[src/rtl/interposer_slot_scheduler.sv]
// -----------------------------------------------------------------------------
// interposer_slot_scheduler
//
// Packs per-node transfer requests on the unidirectional (low -> high index)
// multipoint interposer bus into bus slots made of non-overlapping segments.
// Each round scans every node once, starting at a rotating priority pointer,
// and greedily grants any request whose links are still free. The granted
// configuration is then held on the switch controls for SLOT_CYCLES cycles
// and the served requesters are acknowledged in the first held cycle.
// Backward or self transfers are acknowledged with an error in the scan cycle
// of the requesting node and are dropped.
//
// Ports:
//   clk          rising-edge clock
//   reset        synchronous, active-low reset
//   sched_en     allows new slots to start (looked at in IDLE only)
//   req_valid    per-node request, held by the source until req_ack
//   req_dest     per-node destination, node i at [i*DEST_W +: DEST_W]
//   req_ack      one-cycle pulse, request consumed
//   req_err      one-cycle pulse with req_ack, request was illegal
//   control_port {send, receive, bypass}, NODE_COUNT bits each
//   slot_active  high while control_port carries a live configuration
//
// All outputs are registered. The evaluation of a node is folded into the
// clock edge that opens its scan cycle, so an error pulse and the updated
// link occupancy are visible during the scan cycle of that node, and the
// grant pulse and configuration appear together in the first DRIVE cycle.
// -----------------------------------------------------------------------------
module interposer_slot_scheduler #(
    parameter int NODE_COUNT  = 8,
    parameter int DEST_W      = 3,
    parameter int SLOT_CYCLES = 4
) (
    input  logic                         clk,
    input  logic                         reset,
    input  logic                         sched_en,
    input  logic [NODE_COUNT-1:0]        req_valid,
    input  logic [NODE_COUNT*DEST_W-1:0] req_dest,
    output logic [NODE_COUNT-1:0]        req_ack,
    output logic [NODE_COUNT-1:0]        req_err,
    output logic [3*NODE_COUNT-1:0]      control_port,
    output logic                         slot_active
);

    localparam int LINK_COUNT = NODE_COUNT - 1;
    localparam int HOLD_W     = 8;

    typedef enum logic [1:0] {
        ST_IDLE  = 2'd0,
        ST_SCAN  = 2'd1,
        ST_DRIVE = 2'd2
    } state_t;

    typedef enum logic [1:0] {
        EV_NONE  = 2'd0,
        EV_ERR   = 2'd1,
        EV_SKIP  = 2'd2,
        EV_GRANT = 2'd3
    } eval_kind_t;

    // Registered state
    state_t                  state_r;
    logic [DEST_W-1:0]       scan_idx_r;
    logic [DEST_W-1:0]       scan_cnt_r;
    logic [HOLD_W-1:0]       hold_cnt_r;
    logic [DEST_W-1:0]       prio_ptr_r;
    logic [LINK_COUNT-1:0]   link_busy_r;
    logic [NODE_COUNT-1:0]   send_r;
    logic [NODE_COUNT-1:0]   recv_r;
    logic [NODE_COUNT-1:0]   byp_r;
    logic [NODE_COUNT-1:0]   gnt_r;
    logic [NODE_COUNT-1:0]   req_ack_r;
    logic [NODE_COUNT-1:0]   req_err_r;
    logic [3*NODE_COUNT-1:0] control_port_r;
    logic                    slot_active_r;

    // Next-state values
    state_t                  state_s;
    logic [DEST_W-1:0]       scan_idx_s;
    logic [DEST_W-1:0]       scan_cnt_s;
    logic [HOLD_W-1:0]       hold_cnt_s;
    logic [DEST_W-1:0]       prio_ptr_s;
    logic [LINK_COUNT-1:0]   link_busy_s;
    logic [NODE_COUNT-1:0]   send_s;
    logic [NODE_COUNT-1:0]   recv_s;
    logic [NODE_COUNT-1:0]   byp_s;
    logic [NODE_COUNT-1:0]   gnt_s;
    logic [NODE_COUNT-1:0]   req_ack_s;
    logic [NODE_COUNT-1:0]   req_err_s;
    logic [3*NODE_COUNT-1:0] control_port_s;
    logic                    slot_active_s;

    // Node evaluation signals
    logic [DEST_W-1:0]       eval_idx_s;
    logic [LINK_COUNT-1:0]   eval_busy_in_s;
    logic [DEST_W-1:0]       eval_dest_s;
    logic                    eval_valid_s;
    logic [LINK_COUNT-1:0]   seg_links_s;
    logic [NODE_COUNT-1:0]   seg_byp_s;
    eval_kind_t              eval_kind_s;
    logic [NODE_COUNT-1:0]   eval_send_s;
    logic [NODE_COUNT-1:0]   eval_recv_s;
    logic [NODE_COUNT-1:0]   eval_byp_s;
    logic [LINK_COUNT-1:0]   eval_link_s;
    logic [NODE_COUNT-1:0]   eval_gnt_s;
    logic [NODE_COUNT-1:0]   eval_err_s;

    // Pick which node the next edge evaluates and the link occupancy it sees:
    // the priority node on a fresh round, otherwise the next node in order.
    always_comb begin
        eval_idx_s     = prio_ptr_r;
        eval_busy_in_s = {LINK_COUNT{1'b0}};
        case (state_r)
            ST_IDLE: begin
                eval_idx_s     = prio_ptr_r;
                eval_busy_in_s = {LINK_COUNT{1'b0}};
            end
            ST_SCAN: begin
                // wraps naturally because NODE_COUNT is a power of two
                eval_idx_s     = scan_idx_r + DEST_W'(1);
                eval_busy_in_s = link_busy_r;
            end
            default: begin
                eval_idx_s     = prio_ptr_r;
                eval_busy_in_s = {LINK_COUNT{1'b0}};
            end
        endcase
    end

    // Classify one request and build the segment it would occupy.
    always_comb begin
        eval_dest_s  = req_dest[int'(eval_idx_s)*DEST_W +: DEST_W];
        eval_valid_s = req_valid[eval_idx_s];
        seg_links_s  = {LINK_COUNT{1'b0}};
        seg_byp_s    = {NODE_COUNT{1'b0}};
        eval_send_s  = {NODE_COUNT{1'b0}};
        eval_recv_s  = {NODE_COUNT{1'b0}};
        eval_byp_s   = {NODE_COUNT{1'b0}};
        eval_link_s  = {LINK_COUNT{1'b0}};
        eval_gnt_s   = {NODE_COUNT{1'b0}};
        eval_err_s   = {NODE_COUNT{1'b0}};
        eval_kind_s  = EV_NONE;

        // links src .. dest-1 carry the segment
        for (int k = 0; k < LINK_COUNT; k++) begin
            if ((k >= int'(eval_idx_s)) && (k < int'(eval_dest_s))) begin
                seg_links_s[k] = 1'b1;
            end else begin
                seg_links_s[k] = 1'b0;
            end
        end
        // nodes strictly between src and dest only pass the data through
        for (int k = 0; k < NODE_COUNT; k++) begin
            if ((k > int'(eval_idx_s)) && (k < int'(eval_dest_s))) begin
                seg_byp_s[k] = 1'b1;
            end else begin
                seg_byp_s[k] = 1'b0;
            end
        end

        if (eval_valid_s == 1'b0) begin
            eval_kind_s = EV_NONE;
        end else if (eval_dest_s <= eval_idx_s) begin
            eval_kind_s = EV_ERR;
        end else if ((seg_links_s & eval_busy_in_s) != {LINK_COUNT{1'b0}}) begin
            eval_kind_s = EV_SKIP;
        end else begin
            eval_kind_s = EV_GRANT;
        end

        case (eval_kind_s)
            EV_ERR: begin
                eval_err_s[eval_idx_s] = 1'b1;
            end
            EV_GRANT: begin
                eval_send_s[eval_idx_s] = 1'b1;
                eval_recv_s[eval_dest_s] = 1'b1;
                eval_byp_s  = seg_byp_s;
                eval_link_s = seg_links_s;
                eval_gnt_s[eval_idx_s] = 1'b1;
            end
            default: begin
                eval_err_s = {NODE_COUNT{1'b0}};
            end
        endcase
    end

    // Scheduler next-state and registered-output values.
    always_comb begin
        state_s        = state_r;
        scan_idx_s     = scan_idx_r;
        scan_cnt_s     = scan_cnt_r;
        hold_cnt_s     = hold_cnt_r;
        prio_ptr_s     = prio_ptr_r;
        link_busy_s    = link_busy_r;
        send_s         = send_r;
        recv_s         = recv_r;
        byp_s          = byp_r;
        gnt_s          = gnt_r;
        req_ack_s      = {NODE_COUNT{1'b0}};
        req_err_s      = {NODE_COUNT{1'b0}};
        control_port_s = {(3*NODE_COUNT){1'b0}};
        slot_active_s  = 1'b0;

        case (state_r)
            ST_IDLE: begin
                if (sched_en && (req_valid != {NODE_COUNT{1'b0}})) begin
                    // the priority node is evaluated on the way into SCAN
                    state_s     = ST_SCAN;
                    scan_idx_s  = prio_ptr_r;
                    scan_cnt_s  = {DEST_W{1'b0}};
                    link_busy_s = eval_link_s;
                    send_s      = eval_send_s;
                    recv_s      = eval_recv_s;
                    byp_s       = eval_byp_s;
                    gnt_s       = eval_gnt_s;
                    req_ack_s   = eval_err_s;
                    req_err_s   = eval_err_s;
                end else begin
                    state_s     = ST_IDLE;
                    link_busy_s = {LINK_COUNT{1'b0}};
                    send_s      = {NODE_COUNT{1'b0}};
                    recv_s      = {NODE_COUNT{1'b0}};
                    byp_s       = {NODE_COUNT{1'b0}};
                    gnt_s       = {NODE_COUNT{1'b0}};
                end
            end
            ST_SCAN: begin
                if (scan_cnt_r == DEST_W'(NODE_COUNT - 1)) begin
                    if (gnt_r != {NODE_COUNT{1'b0}}) begin
                        state_s        = ST_DRIVE;
                        hold_cnt_s     = HOLD_W'(SLOT_CYCLES - 1);
                        control_port_s = {send_r, recv_r, byp_r};
                        slot_active_s  = 1'b1;
                        req_ack_s      = gnt_r;
                    end else begin
                        state_s    = ST_IDLE;
                        prio_ptr_s = prio_ptr_r + DEST_W'(1);
                    end
                end else begin
                    scan_idx_s  = eval_idx_s;
                    scan_cnt_s  = scan_cnt_r + DEST_W'(1);
                    link_busy_s = link_busy_r | eval_link_s;
                    send_s      = send_r | eval_send_s;
                    recv_s      = recv_r | eval_recv_s;
                    byp_s       = byp_r | eval_byp_s;
                    gnt_s       = gnt_r | eval_gnt_s;
                    req_ack_s   = eval_err_s;
                    req_err_s   = eval_err_s;
                end
            end
            ST_DRIVE: begin
                if (hold_cnt_r == {HOLD_W{1'b0}}) begin
                    state_s     = ST_IDLE;
                    prio_ptr_s  = prio_ptr_r + DEST_W'(1);
                    link_busy_s = {LINK_COUNT{1'b0}};
                    send_s      = {NODE_COUNT{1'b0}};
                    recv_s      = {NODE_COUNT{1'b0}};
                    byp_s       = {NODE_COUNT{1'b0}};
                    gnt_s       = {NODE_COUNT{1'b0}};
                end else begin
                    hold_cnt_s     = hold_cnt_r - HOLD_W'(1);
                    control_port_s = control_port_r;
                    slot_active_s  = 1'b1;
                end
            end
            default: begin
                state_s = ST_IDLE;
            end
        endcase
    end

    // State and output registers with synchronous active-low reset.
    always_ff @(posedge clk) begin
        if (!reset) begin
            state_r        <= ST_IDLE;
            scan_idx_r     <= {DEST_W{1'b0}};
            scan_cnt_r     <= {DEST_W{1'b0}};
            hold_cnt_r     <= {HOLD_W{1'b0}};
            prio_ptr_r     <= {DEST_W{1'b0}};
            link_busy_r    <= {LINK_COUNT{1'b0}};
            send_r         <= {NODE_COUNT{1'b0}};
            recv_r         <= {NODE_COUNT{1'b0}};
            byp_r          <= {NODE_COUNT{1'b0}};
            gnt_r          <= {NODE_COUNT{1'b0}};
            req_ack_r      <= {NODE_COUNT{1'b0}};
            req_err_r      <= {NODE_COUNT{1'b0}};
            control_port_r <= {(3*NODE_COUNT){1'b0}};
            slot_active_r  <= 1'b0;
        end else begin
            state_r        <= state_s;
            scan_idx_r     <= scan_idx_s;
            scan_cnt_r     <= scan_cnt_s;
            hold_cnt_r     <= hold_cnt_s;
            prio_ptr_r     <= prio_ptr_s;
            link_busy_r    <= link_busy_s;
            send_r         <= send_s;
            recv_r         <= recv_s;
            byp_r          <= byp_s;
            gnt_r          <= gnt_s;
            req_ack_r      <= req_ack_s;
            req_err_r      <= req_err_s;
            control_port_r <= control_port_s;
            slot_active_r  <= slot_active_s;
        end
    end

    assign req_ack      = req_ack_r;
    assign req_err      = req_err_r;
    assign control_port = control_port_r;
    assign slot_active  = slot_active_r;

endmodule

[config.mk]
export PLATFORM = asap7
export DESIGN_NAME = interposer_slot_scheduler
export DESIGN_NICKNAME = d
export VERILOG_FILES = /design/src/rtl/interposer_slot_scheduler.sv
export SDC_FILE = /design/constraint.sdc
export NUM_CORES = 1
export LEC_CHECK = 0
export ABC_CLOCK_PERIOD_IN_PS = 633
export BUFFER_PORTS_ARGS = -buffer_cell BUFx3_ASAP7_75t_R
export CAP_MARGIN = 20
export CORE_MARGIN = 1
export CORE_UTILIZATION = 25
export CORNER = TC
export CTS_BUF_LIST = BUFx2_ASAP7_75t_R BUFx4_ASAP7_75t_R BUFx8_ASAP7_75t_R
export CTS_CLUSTER_DIAMETER = 40
export CTS_CLUSTER_SIZE = 30
export DETAILED_ROUTE_END_ITERATION = 6
export GPL_TIMING_DRIVEN = 0
export PLACE_DENSITY_LB_ADDON = 0.12
export SLEW_MARGIN = 10
export SYNTH_ARGS = -nofsm -noshare
export SYNTH_HDL_FRONTEND = slang
export SYNTH_SLANG_ARGS = --single-unit
[constraint.sdc]
# times in ps, capacitances in fF
create_clock -name clk -period 633 [get_ports clk]
set_clock_uncertainty 20 [all_clocks]
set_input_delay 126.6 -clock clk [delete_from_list [all_inputs] [get_ports clk]]
set_output_delay 126.6 -clock clk [all_outputs]
set_load 2 [all_outputs]
After elaboration in Yosys (flattened, before gate mapping) --
Index checks and enable logic that the tools add are counted.
Word-level totals: output and inout port bits 41, word-level logic and storage cells 170, register bits 99
Operators by class: multipliers 1, reduce and logical (&&, ||, !) cells 29, bitwise operators 6, add/subtract/negate cells 4, muxes and demuxes 78, eq/ne operators 12, shift-type cells 1, order comparisons 25
Operator list (count):
- $mux 8 | 18
- $pmux 8 s3 | 4
- $mux 24 | 3
- $pmux 24 s2 | 1
- $pmux 8 s2 | 3
- $mux 7 | 6
- $or 8x8->8 | 4
- $mux 3 | 8
- $shiftx 24x6->3 | 1
- $mux 1 | 21
- $pmux 7 s3 | 1
- $pmux 3 s2 | 3
- $logic_and 1x1->1 | 16
- $reduce_bool 8->1 | 2
- $ne 2x2->1 const B | 7
- $mux 2 | 5
- $add 3x1->3 const B | 3
- $ge 3x3->1 const A | 3
- $gt 3x3->1 const A | 3
- $lt 3x3->1 const A | 3
- $logic_not 8->1 | 1
- $lt 3x4->1 const B | 2
- $reduce_and 4->1 | 2
- $sub 8x1->8 const B | 1
- 24 further kinds | 35

Longest topological paths before layout --
Gate-level depths: netlist (run 1).
depth after elaboration 17, mapped depth 13, gate-level depth less buffers 9

Worst setup path before layout (run 1) --
Ideal clock, no wire load.
kind register -> register, start point reg state_r[1], end point reg link_busy_r[1], stages on the path, launching flop included 13, setup time 20.3 ps, clock period less this slack 461.9 ps, path slack 171.1 ps, arrival time 421.6 ps, cell sequence DFFHQNx1 INVx1 BUFx3 OR4x2 AO221x2 OA22x2 NAND2x2 OR5x1 AND4x1 AND4x1 BUFx6f BUFx12f AO32x2
Between the ends: longest elaborated chain between the ends 17, elaborated cells between the ends (all ways) 53, those cells by class mul (1); order compare (15); eq/ne (5); shift (1); mux (18); bitwise (2); reduce/logical (11)
RTL lines:
- from (decl) | RTL line 62 | state_t state_r;
- from (signal assigned) | RTL line 291 | state_r <= state_s;
- $eq 2x1->1 | RTL line 113, 205
- $mux 3 | RTL line 113 | case (state_r)
- $mul 3x2->5 | RTL line 132 | eval_dest_s = req_dest[int'(eval_idx_s)*DEST_W +: DEST_W];
- $shiftx 24x6->3 | RTL line 132
- $lt 1x3->1 (tied with other cells)
- $logic_and 1x1->1 | RTL line 146 | if ((k >= int'(eval_idx_s)) && (k < int'(eval_dest_s))) begin
- $mux 1 | RTL line 146
- $and 7x7->7 | RTL line 165 | end else if ((seg_links_s & eval_busy_in_s) != {LINK_COUNT{1'b0}}) begin
- $reduce_bool 7->1 | RTL line 165
- $mux 1 | RTL line 165
- $mux 2 | RTL line 163 | end else if (eval_dest_s <= eval_idx_s) begin
- $mux 2 | RTL line 161 | if (eval_valid_s == 1'b0) begin
- $eq 2x2->1 | RTL line 171 | case (eval_kind_s)
- $mux 7 | RTL line 171
- $or 7x7->7 | RTL line 243 | link_busy_s = link_busy_r | eval_link_s;
- $mux 7 | RTL line 229 | if (scan_cnt_r == DEST_W'(NODE_COUNT - 1)) begin
- $pmux 7 s3 | RTL line 205 | case (state_r)
- to (signal assigned) | RTL line 281 | link_busy_r <= {LINK_COUNT{1'b0}};
- to (signal assigned) | RTL line 296 | link_busy_r <= link_busy_s;
- to (decl) | RTL line 67 | logic [LINK_COUNT-1:0] link_busy_r;
Several ways; a longest one is shown, not always the timed one. The select of a mux whose other input is x is not followed. A chain may end at the register's enable or synchronous reset.

Worst setup path after layout (run 1) --
start point reg state_r[1], end point reg send_r[6]
Between the ends: longest elaborated chain between the ends 17, elaborated cells between the ends (all ways) 58, those cells by class mul (1); order compare (17); eq/ne (5); shift (1); mux (20); bitwise (2); reduce/logical (12)
RTL lines:
- $eq 2x1->1 | RTL line 113, 205
- $mux 3 | RTL line 113
- $mul 3x2->5 | RTL line 132
- $shiftx 24x6->3 | RTL line 132
- $lt 1x3->1 (tied with other cells)
- $logic_and 1x1->1 | RTL line 146
- $mux 1 | RTL line 146
- $and 7x7->7 | RTL line 165
- $reduce_bool 7->1 | RTL line 165
- $mux 1 | RTL line 165
- $mux 2 | RTL line 163
- $mux 2 | RTL line 161
- $eq 2x2->1 | RTL line 171
- $mux 8 | RTL line 171
- $or 8x8->8 | RTL line 244 | send_s = send_r | eval_send_s;
- $mux 8 | RTL line 229
- $pmux 8 s3 | RTL line 205
- to (signal assigned) | RTL line 282 | send_r <= {NODE_COUNT{1'b0}};
- to (signal assigned) | RTL line 297 | send_r <= send_s;
- to (decl) | RTL line 68 | logic [NODE_COUNT-1:0] send_r;
Several ways; a longest one is shown, not always the timed one. The select of a mux whose other input is x is not followed.

==> impl_results.md, run 1 <==
* CP arrival at 554 ps
* Resized cells post-CTS at 0
* Synth Instances at 583
* CP most frequent cell: AND4x1
* CTS Buf Count at 9
* Drt via density at 7.26
* Die ar. at 363 sq um
* M3 Wirelength at 881 um
* Post-layout net count at 703
* FFs w/ async S/R, synth at 0
* Worst-Skew Late Latency at 68 ps
* Wire length on M4 at 131 um
* Post-Syn Area per Cell at 0.125 sq um
* Period minus WS final at 518 ps
* Final Power at 0.000394 W
* Max-slew headroom at 0.738
* Crit-path leading delay family: simple AND/OR/NAND/NOR gates
* Fin crit share at 0.819
* Starting density of the core at 0.255
* IO Count at 76
* # hold bufs at CTS at 0
* PwrDens at 4640 mW/mm^2
* Hold Fails Final Rpt at 0
* Max-Cap Viols at 0
* Worst-Margin Slew at 83.8 ps
* CP bufs+invs at 4
* Clock transition at path regs at 31 ps
* CP Capture Type: flip-flop
* Routed length per placed instance at 2.40 um
* Seq cells post-synth at 95
* Clk root buf: BUFx4
* Final setup fails at 0
* Post-Route Setup TNS at 0 ps
* Post-synthesis sequential area ratio at 0.381
* Worst hold slack at 36.8 ps
* Drt drc at 0
* Max rail drop VDD at 0.00119 V
* Yosys warnings at 1
* CP max stage cell: DFFHQNx1
* Leak Pwr at 81.1 nW
* Main synth FF type: DFFHQNx1
* Max Transition Viols Final at 0
* Largest net degree at the start of global routing at 18
* Vias at 5788
* Most frequent cells in the layout: 95 x DFFHQNx1, 87 x INVx1, 74 x BUFx3, 47 x OA211x2, 40 x NAND2x1
* Share of post-route cells with drive strength above 1 at 0.398
* Area Overhead vs Synth at 16.7%
* Peak Freq at 1.93 GHz
* Setup ws final at 115 ps
* RSZ-0062 raised after global routing: no
* Row Count at 62
* N_diodes at 0
* DPL Wire Length at 1470 um
* Status: complete, no violations
* Worst EP required at 669 ps
* Routed WL at 1910 um
* Wire length on M2 at 834 um
* Setup WS pre-CTS at 120 ps
* Critical-path maximum fanout at 10
* Syn Std Cell Area at 72.7 sq um
* First-pass DRT Iterations at 4
* Startpoint Class: flip-flop
* First-pass GRT wire length at 2880 um
* Distinct cell type count after synthesis at 45
* Max incr delay on CP at 83 ps
* Core area at 285 sq um
* Number of port buffers at 73
* Die Ht at 19.1 um
* Routability cong. at 0.547
* Post-CTS Setup Bufs at 0
* Critical Path, Cell by Cell: INVx1 > BUFx3 > OR4x2 > AO221x2 > OA22x2 > NAND2x2 > OR5x1 > AND4x1 > AND4x1 > BUFx6f > BUFx12f > AO32x2
* GR Overflow Total at 0
* Max Root-Sink Buffers at 2
* Initial detailed-routing violation count at 193
* Setup CP Type: flip-flop to flip-flop
* Worst Hold Class: flip-flop to flip-flop
* Commonest non-fill, non-tap cell in the layout: DFFHQNx1
* Die width at 19.1 um
* TritonCTS clock tree: built
* H-tree lvl count at 3
* Routed Antenna Nets at 0
* Vias in the first global route at 5253
* Total track usage at 0.0635
* Num Clock Sinks at 95
-- cell usage after synthesis, types with 4 or more instances --
cell | instances | area [sq um]
AND2x2 | 35 | 3.06
AND3x1 | 28 | 2.45
AND4x1 | 30 | 3.06
AO21x1 | 31 | 2.71
AO22x1 | 4 | 0.525
AO22x2 | 5 | 0.729
AO32x1 | 27 | 3.15
AO32x2 | 5 | 0.656
AOI21x1 | 7 | 0.816
BUFx2 | 39 | 2.84
DFFHQNx1 | 95 | 27.7
INVx1 | 87 | 3.81
NAND2x1 | 40 | 3.50
NOR2x1 | 14 | 1.22
OA211x2 | 47 | 5.48
OA21x2 | 18 | 1.84
OR2x2 | 5 | 0.437
OR3x1 | 10 | 0.875
OR4x1 | 16 | 1.63
-- layer usage --
| metal | part of all wire | GRT usage | up-vias |
|---|---|---|---|
| M4 | 0.068 | 0.0174 | 67 |
| M1 | - | - | 2244 |
| M5 | 0.034 | 0.0177 | 0 |
| M6 | 0 | 0 | 0 |
| M3 | 0.46 | 0.120 | 324 |
| M7 | 0 | 0 | - |
| M2 | 0.44 | 0.155 | 3153 |
-- worst reg2reg max path: stages (launching register included) --
cell and delay [ps]:
DFFHQNx1 83, INVx1 23, BUFx3 30, OR4x2 56, AO221x2 55, OA22x2 38, NAND2x2 26, OR5x1 33
AND4x1 31, AND4x1 37, BUFx6f 25, BUFx12f 21, AO32x2 28
-- through the flow --
stage / cells / utilization / area [sq um]
4_1_cts: 797 / 0.298 / 84.9
5_1_grt: 797 / 0.298 / 84.9
3_5_place_dp: 781 / 0.291 / 82.8
2_1_floorplan: 584 / - / 72.8
3_3_place_gp: 781 / 0.291 / 82.8
6_report: 797 / 0.298 / 84.9
-- logic make-up (layout without fill, tap and decap cells) --
group | after synthesis | in the layout | share of synthesized area
simple gates | 191 | 191 | 0.249
flops | 95 | 95 | 0.381
other cells | 1 | 2 | 0.000601
xor+xnor | 2 | 2 | 0.00441
buf+inv | 131 | 220 | 0.102
compound gates | 163 | 163 | 0.263
-- layout make-up --
cell class | instances | area [sq um]
Buffer | 44 | 3.63
Clock buffer | 10 | 1.09
Clock inverter | 6 | 0.991
Fill cell | 1331 | 200
Inverter | 87 | 3.81
Multi-Input combinational cell | 356 | 37.6
Sequential cell | 95 | 27.7
Tap cell | 124 | 3.62
Tie cell | 2 | 0.0875
Timing Repair Buffer | 73 | 6.39
-- final timing paths --
kind / from / to / slack (ps) / cells past startpoint
setup / recovery: state_r[1] / send_r[6] / 115 / 12
hold / removal: send_r[7] / send_r[7] / 37 / 1
setup reg to reg: state_r[1] / send_r[6] / 115 / 12
hold reg to reg: send_r[7] / send_r[7] / 37 / 1
-- sequential cells by signal, summed over array words and instances, names as in the netlist --
register / count
control_port: 22
scan_cnt_r: 3
recv_r: 8
slot_active: 1
byp_r: 6
hold_cnt_r: 8
req_ack: 8
link_busy_r: 7
state_r: 2
gnt_r: 8
send_r: 8
scan_idx_r: 3
req_err: 8
prio_ptr_r: 3
-- power breakdown --
group	switching [W]	internal, W
Clock	0.0000673	0.0000371
Combinational	0.0000541	0.0000471
Sequential	0.00000360	0.000185
Total	0.000125	0.000269
No activity file was read; power rests on OpenSTA's default activity.
==> inputs of run 2 (changes only) <==
--- a/config.mk
+++ b/config.mk
@@ -5,7 +5,7 @@
 export SDC_FILE = /design/constraint.sdc
 export NUM_CORES = 1
 export LEC_CHECK = 0
-export ABC_CLOCK_PERIOD_IN_PS = 633
+export ABC_CLOCK_PERIOD_IN_PS = 490
 export BUFFER_PORTS_ARGS = -buffer_cell BUFx3_ASAP7_75t_R
 export CAP_MARGIN = 20
 export CORE_MARGIN = 1
==> constraint.sdc (replaced) <==
# times in ps, capacitances in fF
create_clock -name clk -period 490 [get_ports clk]
set_clock_uncertainty 20 [all_clocks]
set_input_delay 98 -clock clk [delete_from_list [all_inputs] [get_ports clk]]
set_output_delay 98 -clock clk [all_outputs]
set_load 2 [all_outputs]
==> impl_results.md, run 2 (synthesized netlist as in run 1, its figures left out) <==
* Status: complete, no violations
* Fin crit share at 0.978
* TritonCTS clock tree: built
* Final Power at 0.000518 W
* Startpoint Class: flip-flop
* Num Clock Sinks at 95
* Fillers at 1351
* Post-layout net count at 719
* Cell total after placement at 781
* Worst-Margin Slew at 83.9 ps
* Post-Route Setup TNS at 0 ps
* R2R Setup Slk at 11 ps
* Hold_sp: send_r[7]
* Hold Fails Final Rpt at 0
* Cell Area, Placed at 82.8 sq um
* Net Sw Frac at 0.316
* Drt drc at 0
* Die width at 19.1 um
* Worst Hold Class: flip-flop to flip-flop
* Most frequent cells in the layout: 94 x DFFHQNx1, 89 x BUFx3, 86 x INVx1, 47 x OA211x2, 39 x NAND2x1
* Commonest non-fill, non-tap cell in the layout: DFFHQNx1
* Seq pwr share at 0.469
* Die ar. at 363 sq um
* Post-Route Utilization at 0.304
* Combinational power share at 0.270
* RSZ-0062 raised after global routing: yes
* PwrDens at 5980 mW/mm^2
* Routed WL at 1920 um
* Cells on worst reg2reg path at 12
* Core area at 285 sq um
* Max Root-Sink Buffers at 2
* # hold bufs at CTS at 0
* Drt via density at 7.24
* FF-to-FF Start: state_r[1]
* WHS Endpoint: send_r[7]
* Routed length per placed instance at 2.37 um
* Period minus WS final at 479 ps
* Max incr delay on CP at 74 ps
* Area Overhead vs Synth at 19.1%
* CP max stage cell: DFFHQNx2
* H-tree lvl count at 3
* Register area at 27.7 sq um
* Pint at 0.000354 W
* Max rail drop VDD at 0.00155 V
* Largest register FFs at 22
* Max-Cap Viols at 0
* N_diodes at 0
* Number of port buffers at 73
* First-pass GRT wire length at 2880 um
* Hold Path Cell Cnt at 1
* Share of post-route cells with drive strength above 1 at 0.419
* Initial detailed-routing violation count at 180
* Starting density of the core at 0.255
* CP arrival at 514 ps
* Final setup fails at 0
* Total track usage at 0.0636
* Row Count at 62
* Vias at 5884
* Peak Freq at 2.09 GHz
* Worst-Skew Late Latency at 68 ps
* DPL Wire Length at 1470 um
* Leak Pwr at 84.3 nW
* GR Overflow Total at 0
* Vias in the first global route at 5261
* IO Count at 76
* Critical-path maximum fanout at 10
* R2r endpoint: send_r[4]
* Post-route design area at 86.6 sq um
* Clock transition at path regs at 31 ps
* Clock network power share at 0.261
* Max Transition Viols Final at 0
* Largest net degree at the start of global routing at 18
* NetSw at 0.000164 W
* CTS Buf Count at 9
* CP most frequent cell: BUFx6f
* Setup CP Type: flip-flop to flip-flop
* Worst EP required at 525 ps
* Clk root buf: BUFx4
* Post-Layout Cell Count at 813
* CP Capture Type: flip-flop
* Multi-input logic area at 37.8 sq um
* Routability cong. at 0.547
* Die Ht at 19.1 um
* Max-slew headroom at 0.738
* Critical Path, Cell by Cell: INVx2 > BUFx6f > OR4x2 > AO221x2 > OA22x2 > AND2x2 > OR3x1 > NAND3x1 > AND4x1 > BUFx6f > BUFx12f > AO32x2
* Routed Antenna Nets at 0
* First-pass DRT Iterations at 4
==> run 2: layout make-up <==
cell class / count / share of cell area
repair buffers: 88 / 0.0899
multi-input cells: 357 / 0.436
inverters: 87 / 0.0441
well taps: 124 / 0.0417
clock buffers: 10 / 0.0126
clock inverters: 6 / 0.0114
plain buffers: 44 / 0.0431
flip-flops and latches: 95 / 0.320
tie cells: 2 / 0.00101
==> run 2: routing by layer <==
metal  routed length [um]  global-route usage  part of all wire  vias up
M2                    820               0.155              0.43     3176
M3                    889               0.121              0.46      358
M7                      0                   0                 0        -
M6                      0                   0                 0        2
M5                     63              0.0177             0.033        2
M1                      -                   -                 -     2277
M4                    149              0.0174             0.077       69
==> run 2: worst max-delay path by stage <==
| stage | endpoint | depth (start not counted) | slack, ps | startpoint |
|---|---|---|---|---|
| after floorplan | link_busy_r[1] | 12 | 28 | state_r[1] |
| after global placement | send_r[2] | 12 | -22 | state_r[1] |
| final | send_r[4] | 12 | 11 | state_r[1] |
| after CTS | send_r[6] | 12 | 0.3 | state_r[1] |
| after detailed placement | send_r[6] | 12 | -23 | state_r[1] |
| after global routing | send_r[4] | 12 | -3 | state_r[1] |
==> run 2: power groups by stage <==
| stage | Combinational (W) | Sequential, W | Clock (W) |
|---|---|---|---|
| 4_1_cts | 0.000131 | 0.000243 | 0.000138 |
| 2_1_floorplan | 0.000105 | 0.000253 | 0 |
| 5_1_grt | 0.000147 | 0.000244 | 0.000145 |
| 3_5_place_dp | 0.000130 | 0.000254 | 0 |
| 3_3_place_gp | 0.000130 | 0.000254 | 0 |
| 6_report | 0.000140 | 0.000243 | 0.000135 |
==> run 2: metrics by stage <==
step	hold WS, ps	setup slack, ps
after floorplan	35.2	28.1
after global placement	36.9	-21.7
after detailed placement	36.7	-23.4
after CTS	36.7	0.296
after global routing	39.4	-3.00
final	36.6	11.0
==> run 2: repair_timing <==
item	CTS	global route
gates cloned	0	1
hold endpoints to repair	0	0
endpoints found under the setup margin	39	25
pin swaps	1	12
setup buffers	3	12
gates resized for setup	1	10
==> run 2: worst max-delay path, delay by kind of cell (launching register included) <==
family	cells	cell delay, ps
compound gates	3	111
flops	1	74
buf+inv	4	77
simple gates	5	178
==> inputs of run 3 (changes only) <==
--- a/config.mk
+++ b/config.mk
@@ -17,6 +17,7 @@
 export DETAILED_ROUTE_END_ITERATION = 6
 export GPL_TIMING_DRIVEN = 0
 export PLACE_DENSITY_LB_ADDON = 0.12
+export SETUP_SLACK_MARGIN = 30.0
 export SLEW_MARGIN = 10
 export SYNTH_ARGS = -nofsm -noshare
 export SYNTH_HDL_FRONTEND = slang
==> impl_results.md, run 3 (synthesized netlist as in run 1, its figures left out) <==
* Status: complete, no violations
* R2R Setup Slk at 14 ps
* Routability cong. at 0.547
* DPL Wire Length at 1480 um
* Max rail drop VDD at 0.00132 V
* WHS Endpoint: send_r[7]
* Routed Antenna Nets at 0
* Net Sw Frac at 0.320
* Max Root-Sink Buffers at 2
* Cell total after placement at 781
* Die ar. at 363 sq um
* Worst Hold Class: flip-flop to flip-flop
* NetSw at 0.000165 W
* Routed length per placed instance at 2.37 um
* Pint at 0.000351 W
* Routed WL at 1930 um
* Most frequent cells in the layout: 94 x DFFHQNx1, 92 x BUFx3, 85 x INVx1, 47 x OA211x2, 38 x NAND2x1
* Clock network power share at 0.255
* Starting density of the core at 0.255
* RSZ-0062 raised after global routing: yes
* Seq pwr share at 0.471
* Drt drc at 0
* Num Clock Sinks at 95
* Post-Route Setup TNS at 0 ps
* Setup CP Type: flip-flop to flip-flop
* Largest net degree at the start of global routing at 18
* Total track usage at 0.0632
* Initial detailed-routing violation count at 124
* Cells on worst reg2reg path at 12
* Final setup fails at 0
* Share of post-route cells with drive strength above 1 at 0.424
* Hold Fails Final Rpt at 0
* Core area at 285 sq um
* Startpoint Class: flip-flop
* Area Overhead vs Synth at 19.1%
* Clk root buf: BUFx4
* Vias in the first global route at 5349
* Vias at 5723
* Combinational power share at 0.274
* Post-Layout Cell Count at 812
* Max Transition Viols Final at 0
* CP Capture Type: flip-flop
* Clock transition at path regs at 33 ps
* Fin crit share at 0.972
* Max-Cap Viols at 0
* Die Ht at 19.1 um
* PwrDens at 5960 mW/mm^2
* GR Overflow Total at 0
* Hold_sp: send_r[7]
* Drt via density at 7.05
* Largest register FFs at 22
* Die width at 19.1 um
* Post-layout net count at 718
* TritonCTS clock tree: built
* First-pass GRT wire length at 2880 um
* Period minus WS final at 476 ps
* Row Count at 62
* Final Power at 0.000516 W
* Hold Path Cell Cnt at 1
* Peak Freq at 2.10 GHz
* R2r endpoint: send_r[3]
* CTS Buf Count at 9
* CP arrival at 511 ps
* N_diodes at 0
* Max-slew headroom at 0.742
* H-tree lvl count at 3
* Commonest non-fill, non-tap cell in the layout: DFFHQNx1
* Critical-path maximum fanout at 10
* Worst-Margin Slew at 82.4 ps
* Worst EP required at 525 ps
* Leak Pwr at 84.8 nW
* FF-to-FF Start: scan_idx_r[0]
* First-pass DRT Iterations at 4
* Number of port buffers at 73
* IO Count at 76
* Worst-Skew Late Latency at 68 ps
-- run 3: cell types whose count changed in the layout (fill, tap and decap cells not counted), sizes merged --
cell / before / now
INV: 91 / 92
NAND2: 42 / 41
CKINVDC: 2 / 1
-- run 3: worst max path at each step --
stage | start | endpoint | slack, ps | depth (start not counted)
2_1_floorplan | state_r[1] | link_busy_r[1] | 29 | 12
3_3_place_gp | state_r[1] | send_r[2] | -20 | 12
3_5_place_dp | state_r[1] | send_r[4] | -19 | 12
4_1_cts | state_r[1] | link_busy_r[1] | 5 | 12
5_1_grt | state_r[1] | send_r[3] | 3 | 12
6_report | scan_idx_r[0] | send_r[3] | 14 | 12
-- run 3: timing repair --
action	in CTS	in global routing
gates resized for setup	15	4
pin swaps	12	6
setup endpoints to repair	42	42
hold buffers	0	0
setup buffers	9	6
endpoints found under the hold margin	0	0
-- run 3: layout make-up --
class | count | area [sq um]
plain buffers | 44 | 3.85
clock buffers | 10 | 0.991
clock inverters | 6 | 0.860
fillers | 1348 | 198
inverters | 87 | 3.83
multi-input cells | 356 | 37.8
flip-flops and latches | 95 | 27.7
well taps | 124 | 3.62
tie cells | 2 | 0.0875
repair buffers | 88 | 7.81
-- run 3: through the flow --
stage                     area (sq um)  worst slack [ps]  hold slack, ps  utilization
after global placement            82.8             -20.0            36.9        0.291
final                             86.6              13.7            36.4        0.304
after floorplan                   72.8              29.5            35.2            -
after detailed placement          82.8             -19.3            36.8        0.291
after global routing              86.6              3.31            39.0        0.304
after CTS                         86.0              5.38            36.9        0.302
-- run 3: power by group through the flow --
stage	registers [W]	logic, W	clock network [W]
5_1_grt	0.000244	0.000147	0.000141
3_5_place_dp	0.000254	0.000131	0
3_3_place_gp	0.000254	0.000130	0
2_1_floorplan	0.000253	0.000105	0
6_report	0.000243	0.000141	0.000132
4_1_cts	0.000243	0.000137	0.000136
-- run 3: worst max-delay path: stages (launching register included) --
cell      delay, ps
DFFHQNx1         58
BUFx6f           25
OA21x2           25
OR4x2            59
AO221x2          48
OA22x2           35
AND2x2           24
OR3x1            37
NAND3x1          22
AND4x1           38
BUFx6f           22
BUFx12f          18
AO32x2           27
-- run 3: routing by layer --
| metal | GRT usage | vias up | part of all wire | wire length (um) |
|---|---|---|---|---|
| M5 | 0.0170 | 0 | 0.031 | 59 |
| M7 | 0 | - | 0 | 0 |
| M3 | 0.124 | 276 | 0.48 | 917 |
| M2 | 0.151 | 3119 | 0.43 | 835 |
| M6 | 0 | 0 | 0 | 0 |
| M1 | - | 2274 | - | - |
| M4 | 0.0160 | 54 | 0.060 | 116 |
